**src/rtl/vend_pkg.sv**
```systemverilog
// ---------------------------------------------------------------------------
// vend_pkg
// Shared definitions for the parametrised vending controller.
//   vend_state_e : controller state encoding (IDLE, CREDIT, VEND, CHANGE)
//   COIN_SEL_*   : coin_sel encodings, COIN_INVALID marks the unused code
//   coin_value() : maps a coin_sel code to its value using the caller's
//                  denomination parameters (0 for the invalid code)
// ---------------------------------------------------------------------------
package vend_pkg;

  typedef enum logic [1:0] {
    ST_IDLE   = 2'd0,
    ST_CREDIT = 2'd1,
    ST_VEND   = 2'd2,
    ST_CHANGE = 2'd3
  } vend_state_e;

  localparam logic [1:0] COIN_SEL_0   = 2'd0;
  localparam logic [1:0] COIN_SEL_1   = 2'd1;
  localparam logic [1:0] COIN_SEL_2   = 2'd2;
  localparam logic [1:0] COIN_INVALID = 2'd3;

  // Denominations are module parameters, so they are passed in rather than
  // fixed here; this keeps the package usable by differently sized instances.
  function automatic int unsigned coin_value(input logic [1:0]  sel,
                                             input int unsigned val_0,
                                             input int unsigned val_1,
                                             input int unsigned val_2);
    int unsigned v;
    v = 0;
    case (sel)
      COIN_SEL_0: v = val_0;
      COIN_SEL_1: v = val_1;
      COIN_SEL_2: v = val_2;
      default:    v = 0;
    endcase
    return v;
  endfunction

endpackage

```
**src/rtl/vend_change_unit.sv**
```systemverilog
// ---------------------------------------------------------------------------
// vend_change_unit
// Holds the amount still owed to the customer and runs the one-coin-at-a-time
// refund handshake towards the hopper.
// Ports:
//   clk, reset      : clock, asynchronous active-high reset
//   load_i          : capture load_val_i into the remaining counter
//   load_val_i      : amount owed (credit after a vend, or full credit on cancel)
//   start_i         : begin paying out; change_valid_o rises next cycle if
//                     anything is owed (may coincide with load_i)
//   change_ack_i    : hopper paid one CHANGE_UNIT coin
//   change_valid_o  : registered refund-coin request, held until acked
//   remaining_o     : amount still owed
//   done_o          : combinational; this cycle's ack pays the final coin
// ---------------------------------------------------------------------------
module vend_change_unit
  import vend_pkg::*;
#(
  parameter int CREDIT_W    = 7,
  parameter int CHANGE_UNIT = 5
) (
  input  logic                clk,
  input  logic                reset,
  input  logic                load_i,
  input  logic [CREDIT_W-1:0] load_val_i,
  input  logic                start_i,
  input  logic                change_ack_i,
  output logic                change_valid_o,
  output logic [CREDIT_W-1:0] remaining_o,
  output logic                done_o
);

  typedef logic [CREDIT_W-1:0] credit_t;

  localparam credit_t UNIT = credit_t'(CHANGE_UNIT);

  credit_t remaining_q, remaining_d;
  logic    change_valid_q, change_valid_d;
  credit_t base_rem;
  logic    pay;

  assign pay = change_valid_q && change_ack_i;

  always_comb begin
    remaining_d    = remaining_q;
    change_valid_d = change_valid_q;
    // A load and a start in the same cycle (cancel from CREDIT) must see the
    // freshly loaded amount when deciding whether to raise change_valid.
    base_rem       = load_i ? load_val_i : remaining_q;

    if (load_i) begin
      remaining_d    = load_val_i;
      change_valid_d = 1'b0;
    end else if (pay) begin
      remaining_d    = remaining_q - UNIT;
      change_valid_d = (remaining_q - UNIT) != '0;
    end

    if (start_i) begin
      change_valid_d = base_rem != '0;
    end
  end

  always_ff @(posedge clk or posedge reset) begin
    if (reset) begin
      remaining_q    <= '0;
      change_valid_q <= 1'b0;
    end else begin
      remaining_q    <= remaining_d;
      change_valid_q <= change_valid_d;
    end
  end

  assign change_valid_o = change_valid_q;
  assign remaining_o    = remaining_q;
  assign done_o         = pay && (remaining_q == UNIT);

endmodule

```
**src/rtl/vending_fsm_param.sv**
```systemverilog
// ---------------------------------------------------------------------------
// vending_fsm_param
// Vending controller: accumulates coin credit, vends one of two items over a
// valid/ack handshake and refunds change / cancelled credit one CHANGE_UNIT
// coin at a time through vend_change_unit.
// Ports:
//   clk, reset      : clock, asynchronous active-high reset
//   coin_valid/sel  : one-cycle coin event and its denomination code
//   sel_valid/item  : one-cycle item selection and item index
//   cancel          : one-cycle refund request
//   dispense_ack    : dispenser accepted the item
//   change_ack      : hopper paid one refund coin
//   dispense_valid  : item request, held until dispense_ack
//   dispense_item   : item index, stable while dispense_valid
//   change_valid    : refund coin request, held until change_ack
//   coin_reject     : one-cycle pulse, coin returned uncredited
//   insufficient    : one-cycle pulse, selection refused for low credit
//   credit          : current credit
//   busy            : high in VEND and CHANGE
// All outputs are registered.
// ---------------------------------------------------------------------------
module vending_fsm_param
  import vend_pkg::*;
#(
  parameter int CREDIT_W    = 7,
  parameter int MAX_CREDIT  = 60,
  parameter int COIN_VAL_0  = 5,
  parameter int COIN_VAL_1  = 10,
  parameter int COIN_VAL_2  = 25,
  parameter int PRICE_0     = 15,
  parameter int PRICE_1     = 20,
  parameter int CHANGE_UNIT = 5
) (
  input  logic                clk,
  input  logic                reset,
  input  logic                coin_valid,
  input  logic [1:0]          coin_sel,
  input  logic                sel_valid,
  input  logic                sel_item,
  input  logic                cancel,
  input  logic                dispense_ack,
  input  logic                change_ack,
  output logic                dispense_valid,
  output logic                dispense_item,
  output logic                change_valid,
  output logic                coin_reject,
  output logic                insufficient,
  output logic [CREDIT_W-1:0] credit,
  output logic                busy
);

  // Parameter sanity: refunds are paid in whole CHANGE_UNIT coins, so every
  // amount that can end up in credit must be a multiple of it.
  if (CHANGE_UNIT <= 0 ||
      (COIN_VAL_0 % CHANGE_UNIT) != 0 || (COIN_VAL_1 % CHANGE_UNIT) != 0 ||
      (COIN_VAL_2 % CHANGE_UNIT) != 0 || (PRICE_0 % CHANGE_UNIT) != 0 ||
      (PRICE_1 % CHANGE_UNIT) != 0) begin : g_bad_unit
    $error("vending_fsm_param: coin values and prices must be multiples of CHANGE_UNIT");
  end
  if (MAX_CREDIT >= (1 << CREDIT_W)) begin : g_bad_width
    $error("vending_fsm_param: CREDIT_W too narrow for MAX_CREDIT");
  end

  typedef logic [CREDIT_W-1:0] credit_t;
  // One extra bit so credit + coin can be compared against MAX_CREDIT
  // without wrapping.
  typedef logic [CREDIT_W:0]   wide_t;

  localparam wide_t   MAX_W   = wide_t'(MAX_CREDIT);
  localparam wide_t   PRICE0W = wide_t'(PRICE_0);
  localparam wide_t   PRICE1W = wide_t'(PRICE_1);
  localparam credit_t UNIT    = credit_t'(CHANGE_UNIT);

  vend_state_e state_q, state_d;
  credit_t     credit_q, credit_d;
  logic        dispense_valid_q, dispense_valid_d;
  logic        dispense_item_q, dispense_item_d;
  logic        coin_reject_q, coin_reject_d;
  logic        insufficient_q, insufficient_d;
  logic        busy_q, busy_d;

  // Change unit control
  logic        cu_load;
  credit_t     cu_load_val;
  logic        cu_start;
  logic        cu_valid;
  credit_t     cu_remaining;
  logic        cu_done;

  wide_t       coin_w;
  wide_t       sum_w;
  wide_t       price_w;

  assign coin_w  = wide_t'(coin_value(coin_sel, COIN_VAL_0, COIN_VAL_1, COIN_VAL_2));
  assign sum_w   = wide_t'(credit_q) + coin_w;
  assign price_w = sel_item ? PRICE1W : PRICE0W;

  always_comb begin
    state_d          = state_q;
    credit_d         = credit_q;
    dispense_valid_d = dispense_valid_q;
    dispense_item_d  = dispense_item_q;
    coin_reject_d    = 1'b0;
    insufficient_d   = 1'b0;
    cu_load          = 1'b0;
    cu_load_val      = '0;
    cu_start         = 1'b0;

    case (state_q)
      ST_IDLE, ST_CREDIT: begin
        if (cancel) begin
          // Cancel wins arbitration; in IDLE there is nothing to refund.
          if (state_q == ST_CREDIT) begin
            cu_load     = 1'b1;
            cu_load_val = credit_q;
            cu_start    = 1'b1;
            state_d     = ST_CHANGE;
          end
          coin_reject_d = coin_valid;
        end else if (sel_valid) begin
          // IDLE always holds credit 0, so the same compare covers it.
          if (wide_t'(credit_q) >= price_w) begin
            state_d          = ST_VEND;
            dispense_valid_d = 1'b1;
            dispense_item_d  = sel_item;
            cu_load          = 1'b1;
            cu_load_val      = credit_t'(wide_t'(credit_q) - price_w);
          end else begin
            insufficient_d = 1'b1;
          end
          coin_reject_d = coin_valid;
        end else if (coin_valid) begin
          if (coin_sel == COIN_INVALID || sum_w > MAX_W) begin
            coin_reject_d = 1'b1;
          end else begin
            credit_d = credit_t'(sum_w);
            state_d  = ST_CREDIT;
          end
        end
      end

      ST_VEND: begin
        coin_reject_d = coin_valid;
        if (dispense_ack) begin
          dispense_valid_d = 1'b0;
          credit_d         = cu_remaining;
          if (cu_remaining != '0) begin
            cu_start = 1'b1;
            state_d  = ST_CHANGE;
          end else begin
            state_d = ST_IDLE;
          end
        end
      end

      ST_CHANGE: begin
        coin_reject_d = coin_valid;
        if (cu_valid && change_ack) begin
          credit_d = credit_q - UNIT;
          if (cu_done) begin
            state_d = ST_IDLE;
          end
        end
      end

      default: state_d = ST_IDLE;
    endcase

    busy_d = (state_d == ST_VEND) || (state_d == ST_CHANGE);
  end

  always_ff @(posedge clk or posedge reset) begin
    if (reset) begin
      state_q          <= ST_IDLE;
      credit_q         <= '0;
      dispense_valid_q <= 1'b0;
      dispense_item_q  <= 1'b0;
      coin_reject_q    <= 1'b0;
      insufficient_q   <= 1'b0;
      busy_q           <= 1'b0;
    end else begin
      state_q          <= state_d;
      credit_q         <= credit_d;
      dispense_valid_q <= dispense_valid_d;
      dispense_item_q  <= dispense_item_d;
      coin_reject_q    <= coin_reject_d;
      insufficient_q   <= insufficient_d;
      busy_q           <= busy_d;
    end
  end

  vend_change_unit #(
    .CREDIT_W    (CREDIT_W),
    .CHANGE_UNIT (CHANGE_UNIT)
  ) u_change (
    .clk            (clk),
    .reset          (reset),
    .load_i         (cu_load),
    .load_val_i     (cu_load_val),
    .start_i        (cu_start),
    .change_ack_i   (change_ack),
    .change_valid_o (cu_valid),
    .remaining_o    (cu_remaining),
    .done_o         (cu_done)
  );

  assign dispense_valid = dispense_valid_q;
  assign dispense_item  = dispense_item_q;
  assign change_valid   = cu_valid;
  assign coin_reject    = coin_reject_q;
  assign insufficient   = insufficient_q;
  assign credit         = credit_q;
  assign busy           = busy_q;

endmodule

```
**config.mk**
```make
export PLATFORM = asap7
export DESIGN_NAME = vending_fsm_param
export DESIGN_NICKNAME = d
export VERILOG_FILES = /design/src/rtl/vend_pkg.sv /design/src/rtl/vend_change_unit.sv /design/src/rtl/vending_fsm_param.sv
export SDC_FILE = /design/constraint.sdc
export NUM_CORES = 1
export LEC_CHECK = 0
export BUFFER_PORTS_ARGS = -buffer_cell BUFx2_ASAP7_75t_R
export CORE_ASPECT_RATIO = 0.7
export CORE_MARGIN = 1
export CORE_UTILIZATION = 60
export CORNER = WC
export DETAILED_ROUTE_END_ITERATION = 10
export GPL_TIMING_DRIVEN = 1
export PLACE_DENSITY = 0.79
export SETUP_SLACK_MARGIN = 20.0
export SYNTH_ARGS = -nofsm -noshare
export SYNTH_HDL_FRONTEND = slang
export SYNTH_HIERARCHICAL = 1
export SYNTH_MINIMUM_KEEP_SIZE = 0
export SYNTH_SLANG_ARGS = --single-unit
```
**constraint.sdc**
```tcl
# times in ps, capacitances in fF
create_clock -name clk -period 820 [get_ports clk]
set_input_delay 41 -clock clk [delete_from_list [all_inputs] [get_ports clk]]
set_output_delay 41 -clock clk [all_outputs]
set_load 1 [all_outputs]
```
### Word level (Yosys, flattened, before mapping)

Cells that the tools add are included.
W data, S select, Z words.

| operators by class | value |
|---|---|
| $add $sub $neg | 4 |
| $mul | 0 |
| divide/modulo/power cells | 0 |
| order comparisons | 2 |
| equality and inequality tests | 17 |
| shift operators | 0 |
| mux-type cells | 54 |
| bitwise logic cells | 1 |
| reductions and logical operators | 17 |

Operators by type and width:

| cell | count |
|---|---|
| $mux W7 | 14 |
| $mux W1 | 23 |
| $pmux W7 S3 | 1 |
| $reduce_bool A7 Y1 | 3 |
| $mux W2 | 10 |
| $pmux W5 S3 | 1 |
| $ne A2 B2 Y1 const B | 7 |
| $sub A7 B3 Y7 const B | 2 |
| $eq A2 B2 Y1 const B | 6 |
| $add A7 B8 Y8 | 1 |
| $gt A8 B6 Y1 const B | 1 |
| $eq A7 B3 Y1 const B | 1 |
| $ge A7 B5 Y1 | 1 |
| $sub A7 B5 Y7 | 1 |
| $pmux W1 S2 | 3 |
| $pmux W2 S3 | 1 |
| $reduce_and A6 Y1 | 1 |
| $mux W5 | 1 |
| $reduce_and A5 Y1 | 1 |
| $eq A2 B1 Y1 const B | 2 |
| $logic_not A2 Y1 | 2 |
| $reduce_and A4 Y1 | 1 |
| $reduce_bool A2 Y1 | 2 |
| $reduce_or A2 Y1 | 2 |
| other kinds (5) | 7 |

| word-level totals | value |
|---|---|
| register bits after elaboration | 22 |
| latch bits | 0 |
| bits in writable memories | 0 |
| ROM bits | 0 |
| word-level logic and storage cells | 104 |
| memories | 0 |

### Logic depth before layout (Yosys ltp)

Gate-level depths: netlist (run 1).

| logic depth | value |
|---|---|
| word-level depth | 12 |
| mapped depth | 14 |

### Cells and area by module

The synthesis (run 1) kept the hierarchy.

Modules (own cells, without submodules):

| module | times used | cells each | area each (µm²) | seq. area each (µm²) |
|---|---|---|---|---|
| vending_fsm_param | 1 | 201 | 22.978 | 4.928 |
| vend_change_unit | 1 | 63 | 8.281 | 3.033 |

### Worst setup path after synthesis (run 1)

No wires, ideal clock.

| timing path | value |
|---|---|
| path type | register -> register |
| from | register credit_q[0], in the netlist credit[0] |
| to | register u_change.change_valid_q, in the netlist u_change/change_valid_o |
| library setup time | 11.9 ps |
| arrival time | 620.3 ps |
| path slack | 187.8 ps |
| cell stages (with the launch flop) | 14 |
| path buffers | 2 |
| period minus slack after synthesis | 632.2 ps |
| cells stage by stage | DFFASRHQNx1 BUFx2 INVx1 AO21x1 NAND2x1 FAx1 XNOR2x2 AO21x1 AO32x1 BUFx2 OR2x2 OR4x1 AO21x1 AO21x2 |

| on the way | value |
|---|---|
| cells in the longest elaborated chain, start to end | 8 |

RTL lines:

| element | line | source |
|---|---|---|
| start, declared | vending_fsm_param.sv:75 | `credit_t credit_q, credit_d;` |
| start signal, assigned | vending_fsm_param.sv:183 | `credit_q <= credit_d;` |
| $sub A7 B5 Y7 or $ge A7 B5 Y1 (tied branches) | vending_fsm_param.sv:127, vending_fsm_param.sv:122 |  |
| $mux W7 (*) | vending_fsm_param.sv:122 | `if (wide_t'(credit_q) >= price_w) begin` |
| $mux W7 (*) | vending_fsm_param.sv:120 | `end else if (sel_valid) begin` |
| $mux W7 (*) | vending_fsm_param.sv:111 | `if (cancel) begin` |
| $mux W7 (*) | vending_fsm_param.sv:109 | `case (state_q)` |
| named net cu_load_val[4] | vending_fsm_param.sv:84 | `credit_t cu_load_val;` |
| $mux W7 (*) | vend_change_unit.sv:49 | `base_rem = load_i ? load_val_i : remaining_q;` |
| $reduce_bool A7 Y1 (*) | vend_change_unit.sv:60 | `change_valid_d = base_rem != '0;` |
| $mux W1 (*) | vend_change_unit.sv:59 | `if (start_i) begin` |
| end signal, assigned | vend_change_unit.sv:70 | `change_valid_q <= change_valid_d;` |
| end, declared | vend_change_unit.sv:38 | `logic change_valid_q, change_valid_d;` |

The timed path passes the listed nets; every way through them passes the cells marked *.
A chain may end at the register's enable or synchronous reset.

### Worst setup path after layout (run 1)

| timing path | value |
|---|---|
| from | register credit_q[0], in the netlist credit[0] |
| to | register credit_q[3], in the netlist credit[3] |

| on the way | value |
|---|---|
| cells in the longest elaborated chain, start to end | 6 |

RTL lines:

| element |
|---|
| branches (longest 6 deep; another with $add A7 B8 Y8) |

Several ways; the timed one is not identified. The select of a mux whose other input is x is not followed.

==> metrics.md, run 1 <==
| Metric | Value |
|---|---|
| Max clock buf depth | 2 |
| Setup violations, final | 0 |
| First-pass DRT Iterations | 3 |
| # rows | 22 |
| Async S/R FF share, synth | 1.00 |
| Io pins | 23 |
| Post-DR vias/cell | between 7 and 8 |
| Critical path class | flop to flop |
| Post-Syn Area | 31.3 sq um |
| CP Capture Type | flop |
| Hold WS | 8.36 ps |
| Mean cell area of the mapped netlist | 0.118 sq um |
| Synth cell types | 36 |
| Leak Pwr | about 340 nW |
| Startpoint types | flop |
| Routability cong. | 0.571 |
| CTS Root Cell | BUFx2 |
| Tot GR Track Use | 0.0951 |
| Post-route DRC | 0 |
| Warnings, synthesis | 33 |
| Final period util | 0.829 |
| Seq cells post-synth | 21 |
| Setup WS pre-CTS | 151 ps |
| CTS tree | done |
| WL/cell | 1.94 um |
| Number of I/O port buffers | 22 |
| Final TNS setup | 0 ps |
| Fin nets | 311 |
| Core area | just over 50 sq um |
| CP Data Required Time | 875 ps |
| Worst path arrival time | approximately 730 ps |
| Worst-Margin Slew | 220 ps |
| Fin. max-slew vios | 0 |
| Number of DRC markers in iteration 0 | 56 |
| First-pass GRT wire length | around 1000 um |
| Area delta synth->final | 10.1% |
| Filler cell count | 313 |
| Layout cell share with drive strength beyond 1 | 0.356 |
| Outcome | finished clean |
| Post-CTS setup buffer count | 0 |
| Post-route minimum period | 680 ps |
| Die Y-Extent | roughly 8 um |
| Worst-path maximum fanout | 12 |
| Ys flop type | DFFASRHQNx1 |
| H-tree Lvls | 1 |
| Fmax achieved | 1470 MHz |
| Post-route antenna net violation count | 0 |
| Via count | about 2500 |
| Vias in the first global route | 2155 |
| CTS Sinks | 21 |
| Fin. Hold Viols | 0 |
| HPWL Detailed | between 500 and 600 um |
| Largest net degree at the start of global routing | 19 |
| Post-synthesis cell count | 264 |
| Power Density | 7150 nW/um^2 |
| Max_cap viols | 0 |
| Initial Utilization | 0.613 |
| Setup ws final | ~140 ps |
| Worst-Skew Late Latency | 73 ps |
| Maximum VDD drop | 2.69 mV |
| Hold Path Class | input port to flop |
| GRT overflow | 0 |
| RSZ-0062 raised after global routing | false |
| Die width | 10.6 um |
| N_diodes | 0 |
| Skew final | 6.54 ps |
| Num CTS Buffers | 3 |
| Sequential area share after synthesis | 0.255 |
| Final WL | 663 um |
| Full die area | 85.4 sq um |
| Rel. slew slack | 0.314 |
| Clk pin slew, worst setup/hold paths | 61 ps |
path summary, 6_finish.rpt:
path,from,to,slack [ps],cells past startpoint
worst min register to register,dispense_valid,dispense_valid,83,1
worst max register to register,credit[0],credit[3],140,10
worst min-delay path,sel_valid,insufficient,8,3
min in group asynchronous,reset,u_change/remaining_o[5],9,3
max in group asynchronous,reset,credit[1],749,3
worst max-delay path,credit[0],credit[3],140,10
report_power, final:
part | switching [mW] | leakage (nW) | internal (mW) | total [mW]
clock | 0.00790 | 7.07 | 0.00697 | 0.0149
sequential | 0.0232 | 50.2 | 0.0395 | 0.0628
combinational | 0.0758 | 284 | 0.0924 | 0.169
total | 0.107 | 341 | 0.139 | 0.246
Yosys cell counts, types with 2 or more instances:
cell type | number | area [sq um]
INVx1 | 31 | 1.36
AO21x1 | 27 | 2.36
DFFASRHQNx1 | 21 | 7.96
AND3x1 | 19 | 1.66
AND2x2 | 17 | 1.49
OA21x2 | 15 | 1.53
XNOR2x2 | 15 | 2.41
NAND2x1 | 14 | 1.22
OR3x1 | 12 | 1.05
BUFx2 | 10 | 0.729
NOR2x1 | 10 | 0.875
OR4x1 | 8 | 0.816
OA211x2 | 7 | 0.816
OR2x2 | 7 | 0.612
AOI21x1 | 6 | 0.700
OAI21x1 | 6 | 0.700
XNOR2x1 | 5 | 0.875
AO21x2 | 4 | 0.408
BUFx3 | 4 | 0.350
AND4x1 | 3 | 0.306
AND5x1 | 3 | 0.350
AND4x2 | 2 | 0.233
AO32x1 | 2 | 0.233
FAx1 | 2 | 0.408
INVx2 | 2 | 0.117
TIEHIx1 | 2 | 0.0875
state kept, by name, indices dropped and copies added, names as in the netlist:
signal,flops
credit,7
dispense_valid,1
state_q,2
dispense_item,1
u_change/change_valid_o,1
insufficient,1
coin_reject,1
u_change/remaining_o,7
cell type report:
class	count	area, sq um	share of cell area
Clock buffer	4	0.423	0.0123
Multi-Input combinational cell	192	20.4	0.593
Timing Repair Buffer	27	1.97	0.0572
Inverter	33	1.47	0.0428
Sequential cell	21	7.96	0.231
Tap cell	44	1.28	0.0373
Tie cell	21	0.919	0.0267
worst max-delay path, cell delays in order (launching register included):
cell and delay (ps):
DFFASRHQNx1 157, INVx1 78, OAI21x1 30, OR2x2 45
FAx1 41, XNOR2x2 68, XNOR2x2 46, AND5x1 75
AO21x2 51, AND2x4 36, OA21x2 32
kinds of logic after synthesis:
| kind of cell | Yosys count | share of synthesized area |
|---|---|---|
| AND/OR/NAND/NOR | 97 | 0.285 |
| AO/OA/AOI/OAI | 71 | 0.240 |
| buffers and inverters | 49 | 0.0900 |
| XOR/XNOR | 21 | 0.110 |
| flip-flops | 21 | 0.255 |
| adder cells (fa/ha/maj) | 3 | 0.0173 |
| other | 2 | 0.00280 |
repair_timing:
action	CTS	global route
hold buffers	3	0
endpoints found under the hold margin	11	0
resized for setup	0	0
layout by cell type (no fill, tap or decap):
cell type,netlist,routed
TIEHIx1,2,21
OA31x2,1,1
NAND2x1,14,14
AND4x1,3,3
AO22x2,1,1
AOI21x1,6,6
NOR2x1,10,10
DFFASRHQNx1,21,21
OR2x2,7,7
NOR3x1,1,1
INVx2,2,2
AO31x2,1,1
OA21x2,15,15
XNOR2x2,15,15
OAI21x1,6,6
OA211x2,7,7
AND2x4,1,1
XOR2x2,1,1
AND5x1,3,3
AND3x1,19,19
AO21x2,4,4
AO21x1,27,27
OR4x1,8,8
FAx1,2,2
AO32x1,2,2
OR3x1,12,12
AND4x2,2,2
AND2x2,17,17
XNOR2x1,5,5
AO221x1,1,1
INVx1,31,31
MAJx2,1,1
BUFx2,10,30
BUFx10,0,1
per-layer routing:
metal	routed length, um	global-route usage	share of wire	vias up
M6	0	0	0	0
M1	-	-	-	933
M3	284	0.163	0.43	197
M2	272	0.256	0.41	1365
M5	5	0.00787	0.0075	0
M4	100	0.0407	0.15	13
M7	0	0	0	-
stage by stage:
step | instances | utilization | power, mW | area [sq um]
CTS | 342 | 0.675 | 0.245 | 34.4
global route | 342 | 0.675 | 0.255 | 34.4
global placement | 335 | 0.662 | 0.229 | 33.8
finish | 342 | 0.675 | 0.246 | 34.4
floorplan | 283 | - | 0.211 | 32.1
detailed placement | 335 | 0.662 | 0.230 | 33.8
Note: power is estimated with default switching activity, not from simulation.
==> run 2, diff against run 1 <==
Settings changed: CORE_UTILIZATION 60 to 54, PLACE_DENSITY 0.79 to 0.75.
Clock period 820 ps to 550 ps, I/O delays scaled along.
==> run 2 against run 1 <==
  * The flow now finishes with violations (setup timing)
  * Non-clock buffer count grew 42
  * Largest cell class unchanged
  * Cell count grew 13%
  * Global-route usage shrank 0.050 points
  * Sequential cell count is the same
  * Register-to-register slack lost 170 ps
  * Fmax grew 17%
  * Clock skew grew 1.7 ps
==> metrics.md, run 2 (synthesis gave the netlist of run 1 again) <==
| Metric | Value |
|---|---|
| Outcome | complete, but fails checks |
| Violated checks | setup timing |
| Combinational power share | 0.760 (+0.076) |
| Crit-path leading delay family | simple AND/OR/NAND/NOR gates |
| Tot GR Track Use | 0.0946 (-0.000504) |
| Sw Share | 0.421 (-0.0134) |
| CP Capture Type | flop |
| Fmax achieved | 1720 MHz (+17%) |
| Critical Path Slowest Stage Cell | DFFASRHQNx1 |
| Final TNS setup | -164 ps (-164 ps) |
| Skew final | 8.23 ps (+1.69 ps) |
| Fin nets | 353 (+14%) |
| Int Power | 0.236 mW (+70%) |
| Hold WS | 6.55 ps (-1.82 ps) |
| Crit-path cells | BUFx3 -> INVx4 -> OAI21x1 -> OR2x2 -> FAx1 -> XNOR2x2 -> XNOR2x2 -> AND5x2 -> AO21x2 -> AND2x4 -> OA21x2 |
| # rows | 23 (+4.5%) |
| Worst path arrival time | 634 ps (-101 ps) |
| First-pass DRT Iterations | 3 (unchanged) |
| Placed cell areas | 36.8 sq um (+8.9%) |
| First-pass GRT wire length | 1110 um (+7.1%) |
| Setup WS pre-CTS | -34.8 ps (-185 ps) |
| GRT overflow | 0 (unchanged) |
| Routability cong. | 0.559 (-2.2%) |
| Setup violations, final | 9 (+9) |
| Switch Pwr | 0.172 mW (+60%) |
| Via count | 2656 (+5.9%) |
| CP bufs+invs | 2 (+1) |
| RSZ-0062 raised after global routing | true |
| Full die area | 92.8 sq um (+8.6%) |
| Worst-Skew Late Latency | 74 ps (about the same) |
| Final period util | 1.06 (+0.227) |
| Crit-path max cell delay | 112 ps (-45 ps) |
| H-tree Lvls | 1 (unchanged) |
| Total Power | 0.408 mW (+66%) |
| Sequential share of power | 0.186 (-0.069) |
| Final design utilization | 0.682 (+0.00716) |
| Num CTS Buffers | 3 (unchanged) |
| Layout cell share with drive strength beyond 1 | 0.456 (+0.100) |
| CP Data Required Time | 603 ps (-272 ps) |
| Startpoint types | flop |
| Dpl cells | 369 (+10%) |
| N_diodes | 0 (unchanged) |
| Post-route DRC | 0 (unchanged) |
| Die Y-Extent | 8.37 um (+4.1%) |
| WL/cell | 1.82 um (-6.3%) |
| Critical path class | flop to flop |
| Most common cell after layout, fill and taps aside | BUFx2 |
| Area delta synth->final | 22.2% |
| Crit path top cell by count | XNOR2x2 |
| Power Density | 10700 nW/um^2 (+49%) |
| CTS Sinks | 21 (unchanged) |
| Clock share of power | 0.054 (-0.006) |
| CTS Root Cell | BUFx2 |
| Leak Pwr | 399 nW (+17%) |
| Max_cap viols | 0 (unchanged) |
| Final WL | 701 um (+5.7%) |
| Fin. Hold Viols | 0 (unchanged) |
| Largest net degree at the start of global routing | 17 (-2) |
| Number of I/O port buffers | 22 (unchanged) |
| CTS tree | done |
| Clk pin slew, worst setup/hold paths | 63 ps (+2 ps) |
| Max clock buf depth | 2 (unchanged) |
| HPWL Detailed | 572 um (+7.7%) |
| Rel. slew slack | 0.444 (+0.130) |
| Maximum VDD drop | 4.64 mV (+72%) |
| Number of DRC markers in iteration 0 | 54 (-3.6%) |
| Hold Path Class | input port to flop |
| Io pins | 23 (unchanged) |
| Post-route antenna net violation count | 0 (unchanged) |
| Post-DR vias/cell | 6.88 (-6.2%) |
| Vias in the first global route | 2357 (+9.4%) |
| Final instance area | 38.2 sq um (+11%) |
| Die width | 11.1 um (+4.4%) |
| Worst-Margin Slew | 178 ps (-41.7 ps) |
| Worst-path maximum fanout | 4 (-8) |
| Core area | 56.0 sq um (+9.8%) |
| Initial Utilization | 0.558 (-0.0547) |
| Fin. max-slew vios | 0 (unchanged) |
| Commonest non-fill, non-tap cells in the layout | BUFx2, INVx1, AO21x1 |
| Setup ws final | -30.9 ps (-171 ps) |
| Post-route minimum period | 581 ps (-99.2 ps) |
| Non-filler cells, final | 386 (+13%) |
[run 2: path summary, 6_finish.rpt]
check	startpoint	to	slack, ps	cells after the start
max in group asynchronous	reset	credit[1]	490	3
min reg2reg	dispense_valid	dispense_valid	83	1
min in group asynchronous	reset	dispense_valid	13	3
min	coin_valid	coin_reject	7	4
max	credit[0]	credit[2]	-31	11
max reg2reg	credit[0]	credit[2]	-31	11
[run 2: layout make-up]
class | instances | area [sq um]
clock buffers | 4 | 0.423
tie cells | 21 | 0.919
well taps | 46 | 1.34
multi-input cells | 192 | 20.8
repair buffers | 69 | 5.18
inverters | 33 | 1.53
fillers | 308 | 17.8
flip-flops and latches | 21 | 7.96
[run 2: worst min-delay path, delay by kind of cell]
family	cells	cell delay, ps
buf+inv	3	69
simple gates	1	18
[run 2: power groups by stage]
| stage | registers [mW] | clock network (mW) | logic [mW] |
|---|---|---|---|
| 4_1_cts | 0.0755 | 0.0224 | 0.307 |
| 5_1_grt | 0.0768 | 0.0234 | 0.322 |
| 3_3_place_gp | 0.0763 | 0 | 0.298 |
| 6_report | 0.0757 | 0.0221 | 0.310 |
| 3_5_place_dp | 0.0765 | 0 | 0.299 |
| 2_1_floorplan | 0.0732 | 0 | 0.250 |
[run 2: metal layers]
metal  track usage  wire (um)  vias to the layer above
M3           0.168        305                      192
M7               0          0                        -
M4          0.0269         87                       11
M1               -          -                     1015
M6               0          0                        0
M2           0.256        301                     1438
M5          0.0104          6                        0
[run 2: repair_timing]
action / CTS / global route
pin swaps: 9 / 8
gates resized for setup: 2 / 1
hold buffers: 5 / 0
setup buffers: 6 / 2
hold endpoints to repair: 24 / 0
endpoints found under the setup margin: 10 / 11
==> run 3, diff against run 2 <==
Settings changed: REMOVE_ABC_BUFFERS from default to 1.
==> run 3 against run 2 <==
  * The flow still finishes with violations (setup timing)
  * Sequential cell count stayed put
  * Critical path depth is 2 higher
  * Die area is the same
  * Hold slack improved by 1.4 ps
  * Sequential power grew 2%
  * Utilization rose by 2.5 points
  * Total power grew 5.1%
  * Clock-buffer cell count is the same
  * Critical path type unchanged
  * Largest cell class unchanged
  * Highest routed layer unchanged
==> metrics.md, run 3 (synthesis gave the netlist of run 1 again) <==
| Metric | Value |
|---|---|
| Outcome | complete, but fails checks |
| Violated checks | setup timing |
| GRT overflow | 0 (unchanged) |
| Final design utilization | 0.707 (+0.0247) |
| Maximum VDD drop | 4.83 mV (+4.2%) |
| Post-DR vias/cell | 6.96 (+1.2%) |
| # rows | 23 (unchanged) |
| Area delta synth->final | 26.6% |
| Layout cell share with drive strength beyond 1 | 0.475 (+0.0188) |
| Non-filler cells, final | 402 (+4.1%) |
| Commonest non-fill, non-tap cells in the layout | BUFx2, INVx1, AO21x1 |
| Setup violations, final | 7 (-2) |
| Die Y-Extent | 8.37 um (unchanged) |
| Hold Path Class | input port to flop |
| Setup ws final | -40.8 ps (-9.92 ps) |
| First-pass DRT Iterations | 4 (+1) |
| Core area | 56.0 sq um (unchanged) |
| Post-route antenna net violation count | 0 (unchanged) |
| Total Power | 0.429 mW (+5.1%) |
| Most common cell after layout, fill and taps aside | BUFx2 |
| CTS Sinks | 21 (unchanged) |
| Worst-Margin Slew | 183 ps (+5.16 ps) |
| Startpoint types | flop |
| N_diodes | 0 (unchanged) |
| DR top layer | M5 |
| Storage cell area | 7.96 sq um (unchanged) |
| Full die area | 92.8 sq um (unchanged) |
| Final TNS setup | -114 ps (+50.2 ps) |
| RSZ-0062 raised after global routing | true |
| Final WL | 764 um (+9.0%) |
| Area of the multi-input gates | 20.8 sq um (about the same) |
| Routability cong. | 0.583 (+4.3%) |
| Worst path arrival time | 669 ps (+35 ps) |
| HPWL Detailed | 594 um (+3.7%) |
| Final instance area | 39.6 sq um (+3.6%) |
| Power Density | 10800 nW/um^2 (+1.4%) |
| Post-route minimum period | 591 ps (+9.92 ps) |
| Filler cell count | 325 (+5.5%) |
| Initial Utilization | 0.558 (unchanged) |
| Fin nets | 369 (+4.5%) |
| Routed wl M3 | 337 um (+10%) |
| Worst Min Path Start | coin_valid |
| Number of DRC markers in iteration 0 | 95 (+76%) |
| CTS tree | done |
| Tot GR Track Use | 0.102 (+0.00755) |
| Dpl cells | 375 (+1.6%) |
| Largest net degree at the start of global routing | 17 (unchanged) |
| First-pass GRT wire length | 1190 um (+7.6%) |
| Fin. max-slew vios | 0 (unchanged) |
| Max_cap viols | 0 (unchanged) |
| Rel. slew slack | 0.428 (-0.0161) |
| Fmax achieved | 1690 MHz (-1.7%) |
| Hold WS | 7.94 ps (+1.39 ps) |
| Critical path class | flop to flop |
| Worst-path maximum fanout | 4 (unchanged) |
| Via count | 2799 (+5.4%) |
| Fin. Hold Viols | 0 (unchanged) |
| CP Capture Type | flop |
| Post-route DRC | 0 (unchanged) |
| CP Data Required Time | 628 ps (+25 ps) |
| Setup WS pre-CTS | -35.5 ps (-0.713 ps) |
| Max clock buf depth | 2 (unchanged) |
| Final period util | 1.07 (+0.0180) |
| Die width | 11.1 um (unchanged) |
| Io pins | 23 (unchanged) |
| Skew final | 6.98 ps (-1.25 ps) |
| CTS Root Cell | BUFx2 |
| WL/cell | 1.90 um (+4.6%) |
| Worst reg2reg path startpoint | credit[0] |
| Routed wl M4 | 122 um (+40%) |
| Number of I/O port buffers | 22 (unchanged) |
| Worst-Skew Late Latency | 73 ps (about the same) |
| Vias in the first global route | 2424 (+2.8%) |
| Placed cell areas | 36.7 sq um (-0.36%) |
| Clk pin slew, worst setup/hold paths | 61 ps (-2 ps) |
| Num CTS Buffers | 3 (unchanged) |
| Leak Pwr | 430 nW (+7.5%) |
| Detailed-routing wirelength on M2 | 295 um (-2.0%) |
| CP startpoint | credit[0] |
| H-tree Lvls | 1 (unchanged) |
[run 3: power by group]
group	switching [mW]	internal, mW	leakage, nW
Sequential	0.0179	0.0589	50.2
Combinational	0.149	0.181	372
Clock	0.0116	0.0104	7.07
[run 3: critical path: stages, from the launching register on]
cell and delay (ps):
DFFASRHQNx1 117, OR4x1 36, AO21x1 32, AND3x1 46, AND2x4 39, BUFx6f 26, OR3x1 30, OA21x2 37
NOR2x1 13, OA21x2 39, OR4x1 52, OR4x1 59, AO21x1 34, AO21x2 35
[run 3: path summary, 6_finish.rpt]
kind / end / slack [ps] / cells after the start
worst min register to register: dispense_valid / 81 / 1
worst min-delay path: state_q[0] / 8 / 3
max in group asynchronous: credit[3] / 488 / 3
worst max register to register: u_change/change_valid_o / -41 / 13
worst max-delay path: u_change/change_valid_o / -41 / 13
min in group asynchronous: dispense_valid / 16 / 3
[run 3: cell type report]
cell class	count	share of cell area
Clock buffer	4	0.0107
Inverter	33	0.0376
Multi-Input combinational cell	192	0.526
Sequential cell	21	0.201
Tap cell	46	0.0339
Tie cell	21	0.0232
Timing Repair Buffer	85	0.167
[run 3: what timing repair did]
item,CTS,global route
setup buffers,12,6
pin swaps,17,8
endpoints found under the hold margin,24,0
gates resized for setup,12,8
cloned,0,1
endpoints found under the setup margin,10,17
hold buffers,5,0
[run 3: routing by layer]
layer	GRT usage	up-vias
M1	-	1047
M2	0.275	1490
M6	0	0
M3	0.187	250
M7	0	-
M5	0.0127	0
M4	0.0226	12
